## src/rtl/rbm_inference_sequencer.sv

```systemverilog
// Serial schedule for the RBM classifier: one shared MAC/sigmoid datapath walks the hidden
// layer, then the classifier layer, tracking the running argmax of the class activations.
module rbm_inference_sequencer #(
    parameter int unsigned InDim           = 784,
    parameter int unsigned HDim            = 441,
    parameter int unsigned OutDim          = 10,
    parameter int unsigned OutputBitlength = 8,
    localparam int unsigned SrcMax = (InDim > HDim) ? InDim : HDim,
    localparam int unsigned DstMax = (HDim > OutDim) ? HDim : OutDim,
    localparam int unsigned SW     = (SrcMax > 1) ? $clog2(SrcMax) : 1,
    localparam int unsigned DW     = (DstMax > 1) ? $clog2(DstMax) : 1,
    localparam int unsigned CW     = (OutDim > 1) ? $clog2(OutDim) : 1
) (
    input  logic                       clock_i,
    input  logic                       reset_i,
    input  logic                       start_i,
    output logic                       busy_o,
    output logic                       done_o,
    output logic                       layer_o,
    output logic [SW-1:0]              src_addr_o,
    output logic [DW-1:0]              dst_addr_o,
    output logic                       mac_clear_o,
    output logic                       mac_en_o,
    output logic                       act_req_o,
    input  logic                       act_ack_i,
    output logic                       h_we_o,
    input  logic [OutputBitlength-1:0] score_i,
    output logic [CW-1:0]              class_idx_o,
    output logic [OutputBitlength-1:0] class_score_o
);

    typedef enum logic [2:0] {StIdle, StClear, StAccum, StAct, StWrite, StDone} state_e;

    localparam logic [SW-1:0] SrcLastHid = SW'(InDim - 1);
    localparam logic [SW-1:0] SrcLastOut = SW'(HDim - 1);
    localparam logic [DW-1:0] DstLastHid = DW'(HDim - 1);
    localparam logic [DW-1:0] DstLastOut = DW'(OutDim - 1);

    state_e                     state_q, state_d;
    logic                       layer_q, layer_d;
    logic [SW-1:0]              src_q, src_d;
    logic [DW-1:0]              dst_q, dst_d;
    logic [CW-1:0]              cls_idx_q, cls_idx_d;
    logic [OutputBitlength-1:0] cls_score_q, cls_score_d;
    logic [SW-1:0]              src_last;
    logic [DW-1:0]              dst_last;

    assign src_last = layer_q ? SrcLastOut : SrcLastHid;
    assign dst_last = layer_q ? DstLastOut : DstLastHid;

    always_comb begin
        state_d     = state_q;
        layer_d     = layer_q;
        src_d       = src_q;
        dst_d       = dst_q;
        cls_idx_d   = cls_idx_q;
        cls_score_d = cls_score_q;
        unique case (state_q)
            StIdle: begin
                if (start_i) begin
                    state_d     = StClear;
                    layer_d     = 1'b0;
                    src_d       = '0;
                    dst_d       = '0;
                    cls_idx_d   = '0;
                    cls_score_d = '0;
                end
            end
            StClear: begin
                src_d   = '0;
                state_d = StAccum;
            end
            StAccum: begin
                if (src_q == src_last) begin
                    state_d = StAct;
                end else begin
                    src_d = src_q + SW'(1);
                end
            end
            StAct: begin
                if (act_ack_i) begin
                    // First class always loads; strict compare keeps the lower index on ties.
                    if (layer_q && ((dst_q == '0) || (score_i > cls_score_q))) begin
                        cls_score_d = score_i;
                        cls_idx_d   = CW'(dst_q);
                    end
                    state_d = StWrite;
                end
            end
            StWrite: begin
                src_d = '0;
                if (dst_q != dst_last) begin
                    dst_d   = dst_q + DW'(1);
                    state_d = StClear;
                end else if (!layer_q) begin
                    layer_d = 1'b1;
                    dst_d   = '0;
                    state_d = StClear;
                end else begin
                    state_d = StDone;
                end
            end
            StDone: begin
                state_d = StIdle;
            end
            default: begin
                state_d = StIdle;
            end
        endcase
    end

    always_ff @(posedge clock_i) begin
        if (reset_i) begin
            state_q     <= StIdle;
            layer_q     <= 1'b0;
            src_q       <= '0;
            dst_q       <= '0;
            cls_idx_q   <= '0;
            cls_score_q <= '0;
        end else begin
            state_q     <= state_d;
            layer_q     <= layer_d;
            src_q       <= src_d;
            dst_q       <= dst_d;
            cls_idx_q   <= cls_idx_d;
            cls_score_q <= cls_score_d;
        end
    end

    assign busy_o        = (state_q == StClear) || (state_q == StAccum) ||
                           (state_q == StAct) || (state_q == StWrite);
    assign done_o        = (state_q == StDone);
    assign mac_clear_o   = (state_q == StClear);
    assign mac_en_o      = (state_q == StAccum);
    assign act_req_o     = (state_q == StAct);
    assign h_we_o        = (state_q == StWrite) && !layer_q;
    assign layer_o       = layer_q;
    assign src_addr_o    = src_q;
    assign dst_addr_o    = dst_q;
    assign class_idx_o   = cls_idx_q;
    assign class_score_o = cls_score_q;

endmodule

```

## config.mk

```make
export PLATFORM = ihp-sg13g2
export DESIGN_NAME = rbm_inference_sequencer
export DESIGN_NICKNAME = d
export VERILOG_FILES = /design/src/rtl/rbm_inference_sequencer.sv
export SDC_FILE = /design/constraint.sdc
export NUM_CORES = 1
export LEC_CHECK = 0
export ABC_CLOCK_PERIOD_IN_PS = 2850
export BUFFER_PORTS_ARGS = -buffer_cell sg13g2_buf_2
export CAP_MARGIN = 20
export CELL_PAD_IN_SITES_DETAIL_PLACEMENT = 1
export CELL_PAD_IN_SITES_GLOBAL_PLACEMENT = 1
export CORE_MARGIN = 24
export CORE_UTILIZATION = 35
export CTS_CLUSTER_SIZE = 6
export DETAILED_ROUTE_END_ITERATION = 7
export PLACE_DENSITY_LB_ADDON = 0.1
export RECOVER_POWER = 100
export SYNTH_ARGS = -nofsm -noshare
export SYNTH_HDL_FRONTEND = slang
export SYNTH_SLANG_ARGS = --single-unit
```

## constraint.sdc

```tcl
create_clock -name clock_i -period 2.85 [get_ports clock_i]
set_input_delay 0.1425 -clock clock_i [delete_from_list [all_inputs] [get_ports clock_i]]
set_output_delay 0.1425 -clock clock_i [all_outputs]
set_load 0.02 [all_outputs]
```

==> results.py, run 1 <==
metrics = {
    "final_layout": {
        "layout.cells.non_filler": 355,
        "fin_nets": 364,
        "layout-drive-gt1-share_pct": 6.76,
        "area_growth_pct": 18.2,
        "diodes": 0,
    },
    "synth": {
        "yosys.area_share.simple_pct": 29.9,
        "synth_xor_area_share_pct": 6.15,
        "synth-compound-area-share_pct": 9.44,
        "synthCells": 256,
        "synth-seq-cells": 35,
        "ys_seq_area_share_pct": 42.7,
        "synth_mux_area_share_pct": 6.33,
        "synth_cell_types": 34,
        "synth_ff_type": "dfrbpq_1",
        "synth_top_cell_by_area": "dfrbpq_1",
        "yosys_warnings": 1,
        "synth_top_area_share_pct": 42.7,
        "netlist_area_sq_um": 4020,
        "syn_avg_cell_area_sq_um": 15.7,
        "synth.area.top_cells": "dfrbpq_1, mux2_1, xnor2_1",
        "synth_comb_area_leader": "simple AND/OR/NAND/NOR gates",
    },
    "pwr": {
        "power.switching_uw": 258,
        "seq_power_share_pct": 60.4,
        "clock_power_share_pct": 21.5,
        "swShare_pct": 22.6,
        "ir_worst_vdd_mv": 1.81,
        "combPwrFrac_pct": 18.0,
        "p_leak_uw": 0.369,
        "p_int_uw": 884,
        "power_density_nw_per_um2": 241,
    },
    "sta": {
        "setup_tns_ps": 0,
        "fmax_ghz": 0.576,
        "period_share_pct": 60.9,
        "setup_violations": 0,
        "grt_setup_unrepaired": "false",
        "skew_ps": 4.81,
        "worst_slack_ps": 1110,
        "hold_viol_final": 0,
        "fin_crit_ps": 1740,
        "drv_fanout": 0,
        "slew_viol_final": 0,
        "relSlewSlack_pct": 83.5,
        "worstMarginPinSlew_ps": 415,
    },
    "clocking": {
        "cts_tree": "done",
        "cts.sinks": 35,
        "clock_latency_ps": 230,
        "cts_buffers": 9,
        "h-tree-depth": 3,
        "cts_hold_buf": 0,
        "cts_root_buffer": "buf_4",
        "path_clk_slew_ps": 40,
        "clk_path_buf_depth": 2,
        "cts-resized-gates": 0,
        "cts_setup_buffers": 0,
    },
    "floorplan": {
        "io_pins": 50,
        "dieArea_sq_um": 24100,
        "chipWidth_um": 155,
        "num_tap_cells": 0,
        "start_util_pct": 36.8,
        "std_cell_rows": 27,
        "fp.coreArea_sq_um": 10900,
        "fp.dieH_um": 155,
    },
    "detailed_routing": {
        "drtIter0Drc": 94,
        "drt_first_pass_iters": 4,
        "drt_wl_total_um": 8810,
        "vias_per_cell": 5.43,
        "dr_wl_metal3_um": 3910,
        "ant_nets": 0,
        "wl_metal4_um": 34,
        "wl_per_cell_um": 24.8,
        "vias": 1927,
        "drc": 0,
        "wl_metal2_um": 4860,
    },
    "place": {
        "port_buffers": 49,
        "gp_congestion": 0.492,
        "place_ws_ps": 1080,
        "hpwlAfterDp_um": 7030,
        "dp.cells": 341,
    },
    "worst_setup_path": {
        "cp.required_ps": 2960,
        "path_cells": "buf_1 -> nor2_1 -> a21oi_1 -> or2_1 -> a221oi_1 -> buf_1 -> mux2_1",
        "cpPeakStageDelay_ps": 310,
        "cp_num_buf_inv": 2,
        "crit_top_cell": "buf_1",
        "slowest_stage": "buf_1",
        "crit_type": "register to register",
        "cp_max_fo": 8,
        "crit_arrival_ps": 1850,
        "cp-start-kind": "register",
        "reg2reg_slack_ps": 1110,
        "crit_family": "buffers and inverters",
        "end_kind": "register",
    },
    "grt": {
        "grt_max_degree": 9,
        "grt.total_usage_pct": 5.17,
        "grt_pass1_wl_um": 13800,
        "gr-total-overflow": 0,
        "grt_pass1_vias": 2108,
        "antenna_found_initial": 0,
    },
    "job": {
        "drv_cap": 0,
    },
    "outcome": {
        "status": "completed",
    },
    "min_path": {
        "hold_class": "input pin to register",
    },
}
area by class of cell:
type | count | area (sq um)
Fill cell | 805 | 6180
Multi-Input combinational cell | 194 | 2070
Sequential cell | 35 | 1710
Timing Repair Buffer | 61 | 463
Tie cell | 35 | 254
Clock buffer | 9 | 131
Inverter | 16 | 87.1
Clock inverter | 5 | 27.2
metal layers:
| layer | up-vias | track usage (%) | share of wire [%] |
|---|---|---|---|
| Metal5 | - | 0 | 0.15 |
| Metal4 | 2 | 0 | 0.39 |
| Metal3 | 12 | 8.49 | 44 |
| Metal2 | 844 | 12.6 | 55 |
| Metal1 | 1069 | - | - |
kinds of logic after synthesis:
family	Yosys count
xor+xnor	17
flops	35
other cells	1
buf+inv	26
simple gates	124
compound gates	39
mux	14
power groups by stage:
stage	Sequential [uW]	Clock, uW	Combinational, uW
2_1_floorplan	701	0	167
3_3_place_gp	699	0	216
3_5_place_dp	700	0	217
4_1_cts	691	256	218
5_1_grt	692	282	231
6_report	691	246	206
sequential cells by signal, indices dropped and copies added, names as in the netlist:
signal,count
dst_addr_o,9
layer_o,1
class_score_o,8
src_addr_o,10
state_q,3
class_idx_o,4
tightest hold or removal path, cell delays in order:
cell and delay, ps:
buf_2 70, nor2b_1 40, mux2_1 110
through the flow:
| step | utilization [%] | total power [uW] | hold WS (ps) | instance area [sq um] |
|---|---|---|---|---|
| floorplan | - | 868 | 328 | 4260 |
| global placement | 42.7 | 915 | 333 | 4670 |
| detailed placement | 42.7 | 916 | 347 | 4670 |
| CTS | 44.2 | 1170 | 149 | 4820 |
| global route | 43.4 | 1200 | 154 | 4750 |
| finish | 43.4 | 1140 | 166 | 4750 |
layout by cell type, fill, tap and decap left out, types with 2 or more instances in the layout:
master / instances
dfrbpq_1: 35
and3_1: 7
nand3b_1: 4
xor2_1: 5
a221oi_1: 2
and2_1: 11
inv_1: 21
buf_4: 9
nor2_1: 24
buf_1: 50
or2_1: 6
buf_2: 11
nor4_1: 5
nand4_1: 5
nor3_2: 2
xnor2_1: 12
and4_1: 3
or3_1: 5
nand3_1: 5
a22oi_1: 3
a21oi_1: 16
nand2b_1: 5
nor3_1: 10
o21ai_1: 17
mux2_1: 14
or4_1: 2
nand2_1: 12
tiehi: 35
nor2b_1: 16
synthesized netlist by cell type, types with 6 or more instances:
library cell and count:
nor2b_1 16, a21oi_1 15, and2_1 11, or2_1 6, inv_1 16, o21ai_1 17, nor2_1 23, nor3_1 10
and3_1 7, dfrbpq_1 35, nand2_1 12, xnor2_1 12, mux2_1 14
path summary, 6_finish.rpt:
kind | startpoint | to | cells past startpoint
setup / recovery | state_q[0] | class_idx_o[3] | 7
hold / removal | reset_i | class_idx_o[0] | 3
setup reg to reg | state_q[0] | class_idx_o[3] | 7
hold reg to reg | src_addr_o[9] | src_addr_o[9] | 2
(Power assumes the default switching activity.)
==> run 2, diff against run 1 <==
--- a/config.mk
+++ b/config.mk
@@ -5,7 +5,7 @@
 export SDC_FILE = /design/constraint.sdc
 export NUM_CORES = 1
 export LEC_CHECK = 0
-export ABC_CLOCK_PERIOD_IN_PS = 2850
+export ABC_CLOCK_PERIOD_IN_PS = 1590
 export BUFFER_PORTS_ARGS = -buffer_cell sg13g2_buf_2
 export CAP_MARGIN = 20
 export CELL_PAD_IN_SITES_DETAIL_PLACEMENT = 1
==> constraint.sdc (replaced) <==
create_clock -name clock_i -period 1.59 [get_ports clock_i]
set_input_delay 0.0795 -clock clock_i [delete_from_list [all_inputs] [get_ports clock_i]]
set_output_delay 0.0795 -clock clock_i [all_outputs]
set_load 0.02 [all_outputs]
==> results.py, run 2 (synthesis gave the netlist of run 1 again) <==
metrics = {
    "grt": {
        "grt_pass1_wl_um": 14300,
        "antenna_found_initial": 0,
        "grt.total_usage_pct": 5.32,
        "gr-total-overflow": 0,
        "grt_pass1_vias": 2183,
        "grt_max_degree": 9,
    },
    "detailed_routing": {
        "wl_per_cell_um": 25.0,
        "dr_wl_metal3_um": 4060,
        "drt_wl_total_um": 8930,
        "drtIter0Drc": 104,
        "drc": 0,
        "vias_per_cell": 5.55,
        "drt_first_pass_iters": 4,
        "vias": 1981,
        "ant_nets": 0,
        "wl_metal4_um": 112,
        "wl_metal2_um": 4760,
    },
    "floorplan": {
        "start_util_pct": 36.8,
        "num_tap_cells": 0,
        "dieArea_sq_um": 24100,
        "fp.coreArea_sq_um": 10900,
        "std_cell_rows": 27,
        "chipWidth_um": 155,
        "fp.dieH_um": 155,
        "io_pins": 50,
    },
    "sta": {
        "setup_violations": 0,
        "period_share_pct": 87.9,
        "grt_setup_unrepaired": "false",
        "fmax_ghz": 0.716,
        "setup_tns_ps": 0,
        "skew_ps": 5.92,
        "hold_viol_final": 0,
        "relSlewSlack_pct": 90.0,
        "drv_fanout": 0,
        "worstMarginPinSlew_ps": 250,
        "fin_crit_ps": 1400,
        "slew_viol_final": 0,
    },
    "final_layout": {
        "layout_commonest_cell": "buf_1",
        "fin_nets": 366,
        "final_core_util_pct": 43.7,
        "area_growth_pct": 19.0,
        "final_cell_mix": "buf_1, dfrbpq_1, tiehi",
        "diodes": 0,
        "largest_register_ff_count": 10,
        "layout-drive-gt1-share_pct": 7.84,
    },
    "worst_setup_path": {
        "cp.required_ps": 1700,
        "cpPeakStageDelay_ps": 210,
        "cp-start-kind": "register",
        "end_kind": "register",
        "crit_arrival_ps": 1510,
        "path_cells": "or2_1 -> nor3_2 -> and4_1 -> nor4_1 -> a221oi_1 -> buf_1 -> mux2_1",
        "cp_num_buf_inv": 1,
        "crit_family": "simple AND/OR/NAND/NOR gates",
        "crit_type": "register to register",
        "slowest_stage": "dfrbpq_1",
        "cp_max_fo": 5,
    },
    "clocking": {
        "h-tree-depth": 3,
        "cts_buffers": 9,
        "cts_tree": "done",
        "cts_root_buffer": "buf_4",
        "path_clk_slew_ps": 40,
        "clk_path_buf_depth": 2,
        "clock_latency_ps": 230,
        "cts.sinks": 35,
        "cts_setup_buffers": 0,
    },
    "pwr": {
        "ir_worst_vdd_mv": 7.03,
        "p_leak_uw": 0.364,
        "power_density_nw_per_um2": 432,
    },
    "job": {
        "drv_cap": 0,
    },
    "place": {
        "hpwlAfterDp_um": 7170,
        "port_buffers": 49,
        "gp_congestion": 0.488,
    },
    "min_path": {
        "hold_class": "input pin to register",
    },
    "outcome": {
        "status": "completed",
    },
}
-- run 2: power breakdown --
group          switching [uW]  internal (uW)  total, uW
sequential               22.1           1220       1250
clock                     228            217        446
combinational             224            149        373
total                     475           1590       2060
-- run 2: worst paths after layout --
check	slack (ps)	from	end	depth (start not counted)
max	190	dst_addr_o[4]	class_score_o[5]	7
min	120	act_ack_i	state_q[1]	3
max reg2reg	190	dst_addr_o[4]	class_score_o[5]	7
min reg2reg	340	state_q[2]	state_q[1]	1
-- run 2: worst register-to-register path: cells and delay by family (launching register included) --
| kind | cells | stage delay (ps) |
|---|---|---|
| compound gates | 1 | 190 |
| buf+inv | 1 | 200 |
| flops | 1 | 210 |
| mux | 1 | 200 |
| simple gates | 4 | 480 |
-- run 2: routing by layer --
| layer | global-route usage [%] | up-vias | share of wire (%) |
|---|---|---|---|
| Metal1 | - | 1072 | - |
| Metal2 | 13.2 | 882 | 53 |
| Metal3 | 8.62 | 27 | 45 |
| Metal4 | 0 | 0 | 1.3 |
| Metal5 | 0 | - | 0 |
-- run 2: layout make-up --
cell class	count	area, sq um
Fill cell	805	6150
Multi-Input combinational cell	194	2080
Sequential cell	35	1710
Timing Repair Buffer	63	481
Tie cell	35	254
Clock buffer	9	131
Inverter	16	87.1
Clock inverter	5	27.2
-- run 2: what timing repair did --
item | 4_1_cts | 5_1_grt
setup endpoints to repair | 0 | 9
resized for setup | 0 | 2
hold buffers | 0 | 0
-- run 2: per-stage QoR --
stage	area (sq um)	setup slack, ps	std cells	hold WS [ps]	power (uW)
after floorplan	4260	196	290	265	1560
after global placement	4680	151	343	339	1650
after detailed placement	4680	115	343	332	1650
after CTS	4840	102	357	108	2110
after global routing	4780	39.1	357	98.5	2180
final	4780	192	357	120	2060
==> run 3, diff against run 2 <==
--- a/config.mk
+++ b/config.mk
@@ -11,7 +11,7 @@
 export CELL_PAD_IN_SITES_DETAIL_PLACEMENT = 1
 export CELL_PAD_IN_SITES_GLOBAL_PLACEMENT = 1
 export CORE_MARGIN = 24
-export CORE_UTILIZATION = 35
+export CORE_UTILIZATION = 39
 export CTS_CLUSTER_SIZE = 6
 export DETAILED_ROUTE_END_ITERATION = 7
 export PLACE_DENSITY_LB_ADDON = 0.1
==> results.py, run 3 (synthesis gave the netlist of run 1 again) <==
metrics = {
    "worst_setup_path": {
        "crit_arrival_ps": 1530,
        "crit_type": "register to register",
        "cp.required_ps": 1690,
        "end_kind": "register",
        "cp_max_fo": 7,
        "cp-start-kind": "register",
    },
    "place": {
        "hpwlAfterDp_um": 6860,
        "gp_congestion": 0.462,
        "port_buffers": 49,
        "placed_area_sq_um": 4690,
    },
    "grt": {
        "gr-total-overflow": 0,
        "grt_max_degree": 9,
        "antenna_found_initial": 0,
        "grt_pass1_wl_um": 13800,
        "grt_pass1_vias": 2194,
        "grt.total_usage_pct": 5.52,
    },
    "clocking": {
        "cts_hold_buf": 0,
        "cts_buffers": 9,
        "cts_root_buffer": "buf_4",
        "clk_path_buf_depth": 2,
        "cts_tree": "done",
        "h-tree-depth": 3,
        "path_clk_slew_ps": 40,
        "clock_latency_ps": 230,
        "cts.sinks": 35,
    },
    "detailed_routing": {
        "drc": 0,
        "drt_first_pass_iters": 4,
        "drt_wl_total_um": 8530,
        "wl_metal4_um": 50,
        "wl_per_cell_um": 23.8,
        "vias": 1968,
        "wl_metal2_um": 4600,
        "vias_per_cell": 5.50,
        "dr_wl_metal3_um": 3880,
        "drtIter0Drc": 117,
        "ant_nets": 0,
    },
    "sta": {
        "setup_violations": 0,
        "skew_ps": 6.37,
        "worstMarginPinSlew_ps": 276,
        "fmax_ghz": 0.700,
        "setup_tns_ps": 0,
        "hold_viol_final": 0,
        "slew_viol_final": 0,
        "fin_hold_ws_ps": 125,
        "fin_crit_ps": 1430,
        "period_share_pct": 89.9,
        "grt_setup_unrepaired": "false",
        "drv_fanout": 0,
        "relSlewSlack_pct": 89.0,
    },
    "pwr": {
        "seq_power_share_pct": 60.5,
        "p_leak_uw": 0.302,
        "power.switching_uw": 470,
        "p_int_uw": 1590,
        "combPwrFrac_pct": 17.9,
        "power_density_nw_per_um2": 432,
        "ir_worst_vdd_mv": 2.46,
        "swShare_pct": 22.8,
        "clock_power_share_pct": 21.6,
    },
    "job": {
        "drv_cap": 0,
    },
    "final_layout": {
        "fin_nets": 367,
        "layout_commonest_cell": "buf_1",
        "largest_register_ff_count": 10,
        "diodes": 0,
        "layout-drive-gt1-share_pct": 6.70,
        "area_growth_pct": 18.6,
        "stdcell_area_sq_um": 4760,
        "final_cell_mix": "buf_1, dfrbpq_1, tiehi",
    },
    "floorplan": {
        "io_pins": 50,
        "fp.coreArea_sq_um": 9950,
        "std_cell_rows": 26,
        "fp.dieH_um": 149,
        "start_util_pct": 40.3,
        "dieArea_sq_um": 22300,
        "chipWidth_um": 149,
        "num_tap_cells": 0,
    },
    "outcome": {
        "status": "completed",
    },
    "min_path": {
        "hold_class": "input pin to register",
    },
}
==> run 3: cell types whose count changed in the layout (fill, tap and decap cells not counted) <==
| cell | delta |
|---|---|
| nor4_2 | -1 |
| nor2_1 | +1 |
| nor4_1 | +1 |
| buf_2 | -1 |
| buf_1 | +2 |
| nor2_2 | -1 |
| nor3_2 | -1 |
| nor3_1 | +1 |
==> run 3: per-stage QoR <==
stage | total power [uW] | worst slack, ps | cells | utilization (%)
CTS | 2100 | 90.1 | 358 | 48.7
global route | 2170 | 15.3 | 358 | 47.8
finish | 2060 | 161 | 358 | 47.8
floorplan | 1560 | 196 | 290 | -
global placement | 1650 | 150 | 344 | 47.1
detailed placement | 1650 | 99.0 | 344 | 47.1
==> run 3: critical path: stages, from the launching register on <==
cell,delay [ps]
dfrbpq_1,250
nand3_1,170
nor4_1,270
o21ai_1,180
a21oi_1,240
o21ai_1,110
a21oi_1,80
==> run 3: cell type report <==
class                           instances  area [sq um]
Inverter                               16          87.1
Tie cell                               35           254
Multi-Input combinational cell        194          2060
Timing Repair Buffer                   64           486
Clock buffer                            9           131
Fill cell                             744          5190
Clock inverter                          5          27.2
Sequential cell                        35          1710
==> run 3: power by group through the flow <==
stage | Clock [uW] | Sequential (uW) | Combinational [uW]
6_report | 445 | 1250 | 369
2_1_floorplan | 0 | 1260 | 299
3_5_place_dp | 0 | 1260 | 386
4_1_cts | 464 | 1250 | 389
5_1_grt | 507 | 1250 | 417
3_3_place_gp | 0 | 1260 | 385
==> run 3: what timing repair did <==
item,CTS,global route
setup endpoints to repair,0,7
resized for setup,0,1
setup buffers,0,0
==> run 3: path summary, 6_finish.rpt <==
kind / to / depth (start not counted) / slack [ps] / from
min reg2reg: src_addr_o[9] / 2 / 360 / src_addr_o[9]
max: src_addr_o[1] / 6 / 160 / src_addr_o[1]
max reg2reg: src_addr_o[1] / 6 / 160 / src_addr_o[1]
min: state_q[1] / 3 / 130 / act_ack_i
==> run 3: layer usage <==
metal | GRT usage [%] | share of wire [%] | vias to the layer above
Metal5 | 0 | 0 | -
Metal4 | 0 | 0.59 | 0
Metal3 | 9.00 | 45 | 14
Metal2 | 13.6 | 54 | 877
Metal1 | - | - | 1077
